<file path="config.mk">
export PLATFORM = ihp-sg13g2
export DESIGN_NAME = reg_bank_wb
export DESIGN_NICKNAME = d
export VERILOG_FILES = /design/src/rtl/reg_bank_wb.sv
export SDC_FILE = /design/constraint.sdc
export NUM_CORES = 1
export LEC_CHECK = 0
export BUFFER_PORTS_ARGS = -buffer_cell sg13g2_buf_2
export CAP_MARGIN = 20
export CORE_MARGIN = 20
export CORE_UTILIZATION = 53
export DETAILED_ROUTE_END_ITERATION = 8
export PLACE_DENSITY = 0.81
export SLEW_MARGIN = 30
export SYNTH_ARGS = -nofsm -noshare
export SYNTH_HDL_FRONTEND = slang
export SYNTH_SLANG_ARGS = --single-unit
</file>
<file path="constraint.sdc">
create_clock -name Clk -period 1.51 [get_ports Clk]
set_input_delay 0.302 -clock Clk [delete_from_list [all_inputs] [get_ports Clk]]
set_output_delay 0.302 -clock Clk [all_outputs]
set_load 0.02 [all_outputs]
</file>
<file path="src/rtl/reg_bank_wb.sv">
// 32 x DATA_W register bank behind a one-deep write-back stage, with all registers driven out in parallel.
// Define REG_BANK_WB_FWD_EN to forward the pending write-back value onto Q. This cuts the write latency to one edge.
module reg_bank_wb #(
  parameter int DATA_W  = 32,
  parameter bit R0_ZERO = 1'b1
) (
  input  logic                 Clk,
  input  logic                 Clr,
  input  logic                 WE,
  input  logic [4:0]           RD,
  input  logic [DATA_W-1:0]    DIN,
  output logic [32*DATA_W-1:0] Q,
  output logic [31:0]          PEND,
  output logic                 WB_VALID
);

  logic              wb_valid_q, wb_valid_d;
  logic [4:0]        wb_addr_q, wb_addr_d;
  logic [DATA_W-1:0] wb_data_q, wb_data_d;

  // Address and data are held while WE=0, so X on RD or DIN cannot enter the stage.
  always_comb begin
    wb_valid_d = WE && !(R0_ZERO && (RD == 5'd0));
    wb_addr_d  = wb_addr_q;
    wb_data_d  = wb_data_q;
    if (WE) begin
      wb_addr_d = RD;
      wb_data_d = DIN;
    end
  end

  always_ff @(posedge Clk or negedge Clr) begin
    if (!Clr) begin
      wb_valid_q <= 1'b0;
      wb_addr_q  <= '0;
      wb_data_q  <= '0;
    end else begin
      wb_valid_q <= wb_valid_d;
      wb_addr_q  <= wb_addr_d;
      wb_data_q  <= wb_data_d;
    end
  end

  assign WB_VALID = wb_valid_q;

  for (genvar gi = 0; gi < 32; gi++) begin : g_reg
    logic              reg_q;
    logic [DATA_W-1:0] bank_q;
    logic              hit;
    logic [DATA_W-1:0] rd_val;

    assign hit = wb_valid_q && (wb_addr_q == 5'(gi));

    always_ff @(posedge Clk or negedge Clr) begin
      if (!Clr) begin
        bank_q <= '0;
      end else if (hit) begin
        bank_q <= wb_data_q;
      end
    end

`ifdef REG_BANK_WB_FWD_EN
    assign rd_val = hit ? wb_data_q : bank_q;
`else
    assign rd_val = bank_q;
`endif

    assign reg_q = 1'b0;
    assign PEND[gi] = hit;
    assign Q[DATA_W*gi +: DATA_W] = (R0_ZERO && (gi == 0)) ? '0 : (rd_val | {DATA_W{reg_q}});
  end

endmodule

</file>
<file path="ihp-sg13g2_excerpts/config.mk">
# Some lines of ihp-sg13g2/config.mk
# A value set with ?= is a default, which the design's own settings replace.
export DONT_USE_CELLS += \
sg13g2_lgcp_1 \
sg13g2_sighold \
sg13g2_slgcp_1 \
sg13g2_dfrbp_2
export MIN_ROUTING_LAYER    ?= Metal2
export MAX_ROUTING_LAYER    ?= Metal5
</file>
<file path="ihp-sg13g2_excerpts/tech.lef">
# Some lines of ihp-sg13g2/lef/sg13g2_tech.lef
LAYER Metal1
  TYPE ROUTING ;
  DIRECTION HORIZONTAL ;
  PITCH 0.42 ;
  WIDTH 0.16 ;
END Metal1
LAYER Metal2
  TYPE ROUTING ;
  DIRECTION VERTICAL ;
  PITCH 0.48 ;
  WIDTH 0.20 ;
END Metal2
LAYER Metal3
  TYPE ROUTING ;
  DIRECTION HORIZONTAL ;
  PITCH 0.42 ;
  WIDTH 0.20 ;
END Metal3
LAYER Metal4
  TYPE ROUTING ;
  DIRECTION VERTICAL ;
  PITCH 0.48 ;
  WIDTH 0.20 ;
END Metal4
LAYER Metal5
  TYPE ROUTING ;
  DIRECTION HORIZONTAL ;
  PITCH 0.42 ;
  WIDTH 0.20 ;
END Metal5
# Some lines of ihp-sg13g2/lef/sg13g2_stdcell.lef
SITE CoreSite
  CLASS CORE ;
  SIZE 0.48 BY 3.78 ;
END CoreSite
</file>
<file path="ihp-sg13g2_excerpts/setRC.tcl">
# Some lines of ihp-sg13g2/setRC.tcl
# kohm/um and pF/um, for estimates until the routed wires are extracted.
set_layer_rc -layer Metal2 -resistance 2.53519E-03 -capacitance 1.69121E-04
set_layer_rc -layer Metal3 -resistance 1.54329E-03 -capacitance 1.82832E-04
set_layer_rc -layer Metal4 -resistance 6.31424E-04 -capacitance 1.66454E-04
set_layer_rc -layer Metal5 -resistance 6.84051E-04 -capacitance 8.57431E-05
set_wire_rc -signal -resistance 2.07259E-03 -capacitance 1.73072E-04
set_wire_rc -clock -resistance 2.48603E-03 -capacitance 1.44812E-04
</file>
<file path="ihp-sg13g2_excerpts/cells.lib">
/* An excerpt, not the whole library; the values are those that the flow read. It holds, for a
   selection of cell families, the type with the most total area after synthesis of run 1. Some
   cells of the worst setup path after layout of run 1 are included. Delay tables are given for some
   arcs of that path. Everything else is left out. */
/* ihp-sg13g2/lib/sg13g2_stdcell_typ_1p20V_25C.lib */
library (sg13g2_stdcell_typ_1p20V_25C) {
  delay_model : table_lookup;
  capacitive_load_unit (1,pf);
  leakage_power_unit : "1pW";
  time_unit : "1ns";
  voltage_unit : "1V";
  nom_temperature : 25;
  nom_voltage : 1.2;
  operating_conditions (sg13g2_stdcell_typ_1p20V_25C) {
    process : 1;
    temperature : 25;
    voltage : 1.2;
  }
  lu_table_template (TIMING_DELAY_7x7ds1) {
    variable_1 : input_net_transition;
    variable_2 : total_output_net_capacitance;
  }
  cell (sg13g2_buf_1) {
    area : 7.2576;
    pin (X) {
      direction : "output";
      function : "A";
      timing () {
        related_pin : "A";
        timing_sense : positive_unate;
        timing_type : combinational;
        cell_rise (TIMING_DELAY_7x7ds1) {
          index_1 ("0.0186, 0.0966, 0.174, 0.3294, 0.6408, 1.263, 2.5074");
          index_2 ("0.001, 0.0234, 0.039, 0.0648, 0.108, 0.18, 0.3");
          values ( \
            "0.0497009, 0.115315, 0.158891, 0.230819, 0.350969, 0.551218, 0.884669", \
            "0.0829743, 0.149228, 0.192875, 0.26469, 0.385024, 0.585176, 0.91895", \
            "0.103788, 0.170779, 0.214343, 0.286279, 0.406452, 0.606907, 0.940268", \
            "0.132908, 0.202704, 0.246186, 0.317797, 0.437829, 0.63809, 0.971759", \
            "0.172056, 0.249008, 0.292117, 0.363637, 0.483223, 0.683356, 1.01661", \
            "0.224761, 0.315172, 0.358203, 0.429152, 0.5489, 0.747993, 1.08054", \
            "0.295565, 0.406667, 0.45348, 0.525325, 0.64542, 0.845755, 1.1786" \
          );
        }
      }
    }
    pin (A) {
      direction : "input";
      capacitance : 0.00226339;
    }
  }
  cell (sg13g2_buf_8) {
    area : 23.5872;
    cell_leakage_power : 692.69;
    pin (X) {
      direction : "output";
      function : "A";
    }
    pin (A) {
      direction : "input";
      capacitance : 0.00856578;
    }
  }
  cell (sg13g2_dfrbpq_1) {
    area : 48.9888;
    cell_leakage_power : 510.516;
    pin (Q) {
      direction : "output";
      function : "IQ";
    }
    pin (CLK) {
      direction : "input";
      capacitance : 0.00276968;
    }
    pin (D) {
      direction : "input";
      capacitance : 0.00141962;
    }
    pin (RESET_B) {
      direction : "input";
      capacitance : 0.00508666;
    }
    ff (IQ,IQN) {
      clear : "RESET_B'";
      clocked_on : "CLK";
      next_state : "D";
    }
  }
  cell (sg13g2_mux2_1) {
    area : 18.144;
    cell_leakage_power : 246.339;
    pin (X) {
      direction : "output";
      function : "(!S*A0)+(S*A1)";
    }
    pin (A0) {
      direction : "input";
      capacitance : 0.00278055;
    }
    pin (A1) {
      direction : "input";
      capacitance : 0.00288461;
    }
    pin (S) {
      direction : "input";
      capacitance : 0.00505031;
    }
  }
  cell (sg13g2_nand2b_1) {
    area : 9.072;
    pin (Y) {
      direction : "output";
      function : "!(!A_N*B)";
      timing () {
        related_pin : "B";
        timing_sense : negative_unate;
        timing_type : combinational;
        cell_fall (TIMING_DELAY_7x7ds1) {
          index_1 ("0.0186, 0.0966, 0.174, 0.3294, 0.6408, 1.263, 2.5074");
          index_2 ("0.001, 0.0234, 0.039, 0.0648, 0.108, 0.18, 0.3");
          values ( \
            "0.0378554, 0.132506, 0.196462, 0.302053, 0.478916, 0.773413, 1.26427", \
            "0.0611691, 0.167966, 0.232847, 0.338875, 0.515902, 0.81089, 1.30158", \
            "0.0754259, 0.198831, 0.266945, 0.37446, 0.551809, 0.846785, 1.33795", \
            "0.0940075, 0.24977, 0.326231, 0.441276, 0.622631, 0.918241, 1.40941", \
            "0.118875, 0.329258, 0.423382, 0.556032, 0.754215, 1.0608, 1.55492", \
            "0.15409, 0.447406, 0.570418, 0.737968, 0.97323, 1.31611, 1.83709", \
            "0.205912, 0.609021, 0.783527, 1.00924, 1.31097, 1.72908, 2.32408" \
          );
        }
      }
    }
    pin (A_N) {
      direction : "input";
      capacitance : 0.00224218;
    }
    pin (B) {
      direction : "input";
      capacitance : 0.00302537;
    }
  }
  cell (sg13g2_nor3_2) {
    area : 16.3296;
    cell_leakage_power : 185.71;
    pin (Y) {
      direction : "output";
      function : "!(A+B+C)";
    }
    pin (A) {
      direction : "input";
      capacitance : 0.00575969;
    }
    pin (B) {
      direction : "input";
      capacitance : 0.0057518;
    }
    pin (C) {
      direction : "input";
      capacitance : 0.00557185;
    }
  }
}
</file>
-- Use of the excerpt's cells after synthesis of run 1
- cells by type (cell ; count ; total area (µm²)):
    dfrbpq_1 ; 1030 ; 50458.5
    mux2_1 ; 1029 ; 18670.2
    buf_8 ; 88 ; 2075.7
    buf_1 ; 194 ; 1408.0
    nor3_2 ; 14 ; 228.6
    nand2b_1 ; 4 ; 36.3
    other types (17) ; 101 ; 1582.2
    total ; 2460 ; 74459.3

-- Slew, load and delay along the final worst setup path of run 1
Loads are pin plus wire capacitance. Wire resistance can move a delay away from a plain table lookup.
- path type: register to register
- launch clock arrival: 0.3902 ns
- arcs (cell ; pins ; edges ; input wire delay (ns) ; slew at the input (ns) ; fanout ; output load (pF) ; cell delay (ns) ; output arrival (ns)):
    dfrbpq_2 ; CLK to Q ; rise to rise ; 0.0000 ; 0.0239 ; 4 ; 0.0368 ; 0.2257 ; 0.6159
    buf_1 ; A to X ; rise to rise ; 0.0002 ; 0.0851 ; 3 ; 0.0229 ; 0.1424 ; 0.7584
    nand2b_1 ; B to Y ; rise to fall ; 0.0005 ; 0.1003 ; 2 ; 0.0085 ; 0.0980 ; 0.8570
    buf_2 ; A to X ; fall to fall ; 0.0001 ; 0.0678 ; 2 ; 0.0216 ; 0.1118 ; 0.9688
    nor3_2 ; B to Y ; fall to rise ; 0.0005 ; 0.0458 ; 2 ; 0.0202 ; 0.1596 ; 1.1289
    buf_1 ; A to X ; rise to rise ; 0.0001 ; 0.1592 ; 1 ; 0.0061 ; 0.1151 ; 1.2441
    buf_1 ; A to X ; rise to rise ; 0.0001 ; 0.0388 ; 1 ; 0.0054 ; 0.0712 ; 1.3154
    buf_1 ; A to X ; rise to rise ; 0.0001 ; 0.0318 ; 1 ; 0.0051 ; 0.0674 ; 1.3829
    buf_1 ; A to X ; rise to rise ; 0.0001 ; 0.0306 ; 1 ; 0.0059 ; 0.0692 ; 1.4522
    buf_1 ; A to X ; rise to rise ; 0.0001 ; 0.0335 ; 1 ; 0.0066 ; 0.0723 ; 1.5246
    buf_1 ; A to X ; rise to rise ; 0.0001 ; 0.0360 ; 1 ; 0.0110 ; 0.0864 ; 1.6111
    buf_8 ; A to X ; rise to rise ; 0.0001 ; 0.0533 ; 5 ; 0.0548 ; 0.0930 ; 1.7042
    buf_8 ; A to X ; rise to rise ; 0.0017 ; 0.0404 ; 8 ; 0.0537 ; 0.0870 ; 1.7929
    mux2_1 ; S to X ; rise to fall ; 0.0004 ; 0.0392 ; 1 ; 0.0050 ; 0.1593 ; 1.9525
- arrival: 1.9526 ns
- required time: 1.7817 ns
- setup slack: -0.1709 ns

==> flow_summary.json, run 1 <==
{
  "cts_made_buffers": 178,
  "hold_path.startpoint": "RD[4]",
  "nWellTaps": 0,
  "diodes": 0,
  "intPower_mw": 75.4,
  "avgSynthCellArea_um2": 30.3,
  "drt-metal2-wl_mm": 111,
  "layout_worst_path_cycle_share": 1.11,
  "root_buffer": "buf_16",
  "layout-drive-gt1-share": 0.392,
  "core.rowCount": 98,
  "seqPwrFrac": 0.537,
  "ff2ff_path_depth": 13,
  "mostFrequentLayoutCells": "buf_2, mux2_1, dfrbpq_1",
  "drcViolationCount": 0,
  "die-height_um": 415,
  "clkSinkCount": 1030,
  "routedWlPerCell_um": 52.1,
  "finalPower_mw": 99.8,
  "min_path_type": "in -> reg",
  "r2r_end": "g_reg[27].bank_q[10]",
  "clkPwrFrac": 0.258,
  "required_ps": 1780,
  "metal4_usage": 0.00367,
  "post-synth-top-area-cell": "dfrbpq_1",
  "clock-skew-final_ps": 41.7,
  "start_kind": "flip-flop",
  "path_clk_slew_ps": 20,
  "synth.area.top_cells": "dfrbpq_1, mux2_1, buf_8, buf_1, buf_16",
  "setup_slack_ps": -171,
  "io_buffers": 1064,
  "fmax_mhz": 595,
  "slew_headroom": 0.817,
  "gr-total-overflow": 0,
  "layout-area-overhead-vs-synth_pct": 30.3,
  "drtAntennaViolNets": 0,
  "max-clock-path-buffers": 4,
  "worstSetupPathType": "reg -> reg",
  "synthesis.area_um2": 74500,
  "synth_cell_type_count": 23,
  "maxCapViolCount": 0,
  "metal2_usage": 0.367,
  "grt_pass1_wl_mm": 282,
  "status": "complete, but fails checks",
  "grt_util_all_layers": 0.151,
  "final_nets": 4184,
  "initial_utilization": 0.537,
  "fin_tns_setup_ps": -5730,
  "ioPinCount": 1097,
  "synth.top_cell.area_share": 0.678,
  "core_region_area_um2": 139000,
  "holdPathStages": 2,
  "syn_inst": 2460,
  "ir_drop_v": 0.0139,
  "die_w_um": 415,
  "worstSetupEndpointType": "flip-flop",
  "tightest_slew_ps": 458,
  "num_vias": 27700,
  "critPathMaxFanout": 8,
  "hpwl_mm": 159,
  "busiest_layer": "Metal2",
  "p_leak_nw": 3670,
  "mostFrequentLayoutCell": "buf_2",
  "dr.pass1.iters": 4,
  "gp_congestion": 0.635,
  "clk_latency_ps": 430,
  "combinationalPowerShare": 0.205,
  "failed_checks": "fanout limit, setup timing",
  "min_period_ps": 1680,
  "reg2reg_from": "wb_addr_q[3]",
  "drv_fanout": 1,
  "grt_max_degree": 17,
  "drv_slew": 0,
  "ys_ff_latch": 1030,
  "dp_slack_ps": -16.9,
  "die_area_um2": 172000,
  "holdPathEnd": "wb_addr_q[4]",
  "tritoncts": "done",
  "ff2ff_setup_slack_ps": -170,
  "crit_arrival_ps": 1950,
  "seq_area_frac_synth": 0.678,
  "grt_pass1_vias": 27900,
  "viasPerCell": 6.68,
  "antenna_found_initial": 0,
  "wl_metal3_mm": 96.9,
  "ys_warn_count": 1,
  "rsz0062_at_grt": "true",
  "hold-worst-slack_ps": 133,
  "p_switching_mw": 24.4,
  "grt.metal3_usage": 0.247,
  "hold_violations": 0,
  "drtIter0Drc": 1949,
  "final_core_util": 0.700,
  "setup_violations": 63,
  "postRouteWirelength_mm": 216,
  "powerDensity_nw_per_um2": 1030,
  "route.metal4.wl_mm": 7.92,
  "htreeDepth": 5,
  "p_sw_frac": 0.244
}
## critical path, cell delays in order (launching register included)
cell and delay [ps]:
dfrbpq_2 230, buf_1 140, nand2b_1 100, buf_2 110, nor3_2 160, buf_1 120, buf_1 70, buf_1 70
buf_1 70, buf_1 70, buf_1 90, buf_8 90, buf_8 90, mux2_1 160
## routing by layer
metal   vias to the layer above  share of wire
Metal1                    12600              -
Metal2                    14100           0.51
Metal3                      916           0.45
Metal4                       11          0.037
Metal5                        -        0.00062
## synth_stat cells
library cell / instances
dfrbpq_1: 1030
mux2_1: 1029
buf_1: 194
buf_8: 88
buf_4: 35
nor3_2: 14
buf_16: 13
inv_1: 13
nand3_1: 8
buf_2: 5
nand4_1: 5
nor2_2: 5
nor2b_2: 5
nand2b_1: 4
nand2_1: 2
nand2b_2: 2
nor4_1: 2
and2_1: 1
nand2_2: 1
nor2_1: 1
or2_1: 1
or4_1: 1
tielo: 1
## worst max-delay path by stage
stage	from	to	depth (start not counted)
after floorplan	WB_VALID	PEND[3]	8
after global placement	wb_addr_q[0]	g_reg[19].bank_q[18]	5
after detailed placement	wb_addr_q[2]	g_reg[3].bank_q[4]	7
after CTS	wb_addr_q[2]	PEND[3]	6
after global routing	wb_addr_q[3]	PEND[3]	6
final	wb_addr_q[3]	g_reg[27].bank_q[10]	13
## metrics by stage
step / cells / instance area, um2
2_1_floorplan: 2491 / 74700
3_3_place_gp: 3794 / 85600
3_5_place_dp: 3800 / 85700
4_1_cts: 4108 / 95900
5_1_grt: 4144 / 97000
6_report: 4144 / 97000
## power by group through the flow
| stage | registers [mW] | clock network, mW | logic (mW) |
|---|---|---|---|
| global placement | 53.3 | 0 | 19.5 |
| detailed placement | 53.4 | 0 | 19.9 |
| CTS | 53.3 | 25.5 | 20.1 |
| floorplan | 56.7 | 0 | 5.19 |
| global route | 54.1 | 26.7 | 21.3 |
| finish | 53.6 | 25.8 | 20.4 |
## logic make-up after synthesis
group,share of synthesized area
simple gates,0.00841
buf+inv,0.0631
other cells,0.0000975
mux,0.251
flops,0.678
## timing repair
| action | CTS | global route |
|---|---|---|
| gates resized for setup | 173 | 91 |
| setup buffers | 129 | 31 |
| hold buffers | 1 | 33 |
| setup endpoints to repair | 47 | 355 |
| pin swaps | 32 | 22 |
| endpoints found under the hold margin | 1 | 33 |
## state kept, by name, indices dropped and copies added (netlist names)
name,count
WB_VALID,1
g.bank_q,992
wb_addr_q,5
wb_data_q,32
## layout make-up
cell class	count	area (um2)
clock inverters	1	7.26
multi-input cells	1081	19300
repair buffers	1808	18700
tie cells	32	232
clock buffers	179	8120
fillers	5069	41700
flip-flops and latches	1030	50500
inverters	13	178
Note: power is estimated with default switching activity, not from simulation.
==> inputs of run 2 (changes only) <==
--- a/config.mk
+++ b/config.mk
@@ -7,7 +7,6 @@
 export LEC_CHECK = 0
 export BUFFER_PORTS_ARGS = -buffer_cell sg13g2_buf_2
 export CAP_MARGIN = 20
-export CORE_MARGIN = 20
 export CORE_UTILIZATION = 53
 export DETAILED_ROUTE_END_ITERATION = 8
 export PLACE_DENSITY = 0.81
==> flow_summary.json, run 2 (synthesis gave the netlist of run 1 again) <==
{
  "status": "complete, but fails checks",
  "failed_checks": "fanout limit, setup timing",
  "slowest_stage": "dfrbpq_2",
  "num_vias": 27600,
  "fillers": 5081,
  "viasPerCell": 6.66,
  "layout_worst_path_cycle_share": 1.13,
  "gp_congestion": 0.620,
  "hold_path.startpoint": "DIN[14]",
  "powerDensity_nw_per_um2": 1030,
  "io_buffers": 1064,
  "drtAntennaViolNets": 0,
  "core_region_area_um2": 139000,
  "routedWlPerCell_um": 51.4,
  "mostFrequentLayoutCell": "buf_2",
  "hold_violations": 0,
  "nWellTaps": 0,
  "core.rowCount": 98,
  "tritoncts": "done",
  "root_buffer": "buf_16",
  "die_area_um2": 168000,
  "ff2ff_path_depth": 10,
  "final_nets": 4184,
  "metal4_usage": 0.00782,
  "slew_headroom": 0.824,
  "dp_slack_ps": -134,
  "start_kind": "flip-flop",
  "rsz0062_at_grt": "true",
  "mostFrequentLayoutCells": "buf_2, mux2_1, dfrbpq_1",
  "grt_pass1_wl_mm": 280,
  "worstSetupPathType": "reg -> out",
  "ff2ff_setup_slack_ps": -60,
  "die-height_um": 410,
  "postRouteWirelength_mm": 213,
  "layout-area-overhead-vs-synth_pct": 30.1,
  "die_w_um": 410,
  "reg_top3": "g.bank_q: 992 flops, wb_data_q: 32 flops, wb_addr_q: 5 flops",
  "seqPwrFrac": 0.537,
  "r2r_end": "g_reg[31].bank_q[7]",
  "grt_util_all_layers": 0.153,
  "clk_latency_ps": 420,
  "crit_arrival_ps": 1410,
  "tightest_slew_ps": 442,
  "intPower_mw": 75.4,
  "clock-skew-final_ps": 35.5,
  "required_ps": 1210,
  "largest_reg_flops": 992,
  "fin_area_um2": 96900,
  "critPathMaxFanout": 6,
  "htreeDepth": 5,
  "crit_path_cell_trace": "buf_1 -> nand4_1 -> buf_2 -> buf_1 -> nor2_2 -> buf_8 -> buf_8",
  "fmax_mhz": 584,
  "layout-drive-gt1-share": 0.390,
  "maxCapViolCount": 0,
  "path_clk_slew_ps": 30,
  "diodes": 0,
  "dr.pass1.iters": 4,
  "critPathMaxStageDelay_ps": 220,
  "grt_pass1_vias": 28100,
  "p_switching_mw": 24.3,
  "drv_fanout": 1,
  "busiest_layer": "Metal2",
  "drtIter0Drc": 2083,
  "drv_slew": 0,
  "hpwl_mm": 156,
  "top_register": "g.bank_q",
  "cts_made_buffers": 178,
  "reg2reg_from": "wb_addr_q[3]",
  "antenna_found_initial": 0,
  "p_leak_nw": 3670,
  "clkPwrFrac": 0.259,
  "holdPathStages": 2,
  "grt.metal3_usage": 0.257,
  "max-clock-path-buffers": 4,
  "dpl_cell_area_um2": 85300,
  "setup_violations": 100,
  "ir_drop_v": 0.0216,
  "fin_tns_setup_ps": -4820,
  "p_sw_frac": 0.244,
  "ioPinCount": 1097,
  "min_period_ps": 1710,
  "metal2_usage": 0.357,
  "holdPathEnd": "wb_data_q[14]",
  "worstSetupEndpointType": "output pin",
  "grt_max_degree": 17,
  "drcViolationCount": 0,
  "gr-total-overflow": 0,
  "clkSinkCount": 1030,
  "combinationalPowerShare": 0.204,
  "setup_slack_ps": -201,
  "initial_utilization": 0.537,
  "min_path_type": "in -> reg"
}
==> run 2: cell types whose count changed in the layout (fill, tap and decap cells not counted), moves of 2 or more <==
cell	delta
buf_1	+34
dlygate4sd3_1	-25
buf_8	-18
buf_4	+14
buf_2	-13
buf_16	+8
inv_8	-2
==> run 2: layout make-up <==
class                      instances  area [um2]  share of cell area
tie                               32         232             0.00240
timing repair buffer            1808       18500               0.191
clock buffer                     179        8120              0.0838
inverter                          13         160             0.00165
multi-input combinational       1081       19300               0.200
clock inverter                     1        7.26           0.0000749
sequential                      1030       50500               0.521
==> run 2: through the flow <==
stage	hold WS, ps	std cells	util	power (mW)
2_1_floorplan	361	2491	-	61.9
3_3_place_gp	307	3804	0.615	72.6
3_5_place_dp	309	3808	0.615	73.1
4_1_cts	7.36	4095	0.687	98.9
5_1_grt	6.17	4144	0.698	102
6_report	101	4144	0.698	99.7
==> run 2: power groups by stage <==
stage / sequential [mW] / combinational (mW) / clock [mW]
after floorplan: 56.7 / 5.19 / 0
after global placement: 53.3 / 19.3 / 0
after detailed placement: 53.3 / 19.7 / 0
after CTS: 53.3 / 20.0 / 25.6
after global routing: 54.1 / 21.2 / 26.6
final: 53.6 / 20.3 / 25.8
==> run 2: routing by layer <==
metal | share of wire | wire [um]
Metal5 | 0.00052 | 110
Metal4 | 0.038 | 8110
Metal2 | 0.51 | 108000
Metal3 | 0.46 | 97200
==> run 2: critical path: cells and delay by family (launching register included) <==
kind	cells	cell delay [ps]
flip-flops	1	220
buffers and inverters	5	540
AND/OR/NAND/NOR	2	240
==> run 2: repair_timing <==
action,4_1_cts,5_1_grt
setup buffers,110,60
endpoints found under the hold margin,0,9
pin swaps,28,20
gates resized for setup,133,171
hold buffers,0,9
endpoints found under the setup margin,76,527
==> run 2: worst max path at each step <==
stage          slack, ps  depth (start not counted)             endpoint         start
2_1_floorplan        220                          8              PEND[3]      WB_VALID
3_3_place_gp        -110                          6  g_reg[5].bank_q[22]  wb_addr_q[2]
3_5_place_dp        -130                          6  g_reg[5].bank_q[22]  wb_addr_q[2]
4_1_cts             -190                          6             PEND[14]  wb_addr_q[3]
5_1_grt             -380                          7             PEND[28]  wb_addr_q[2]
6_report            -200                          7             PEND[28]  wb_addr_q[3]
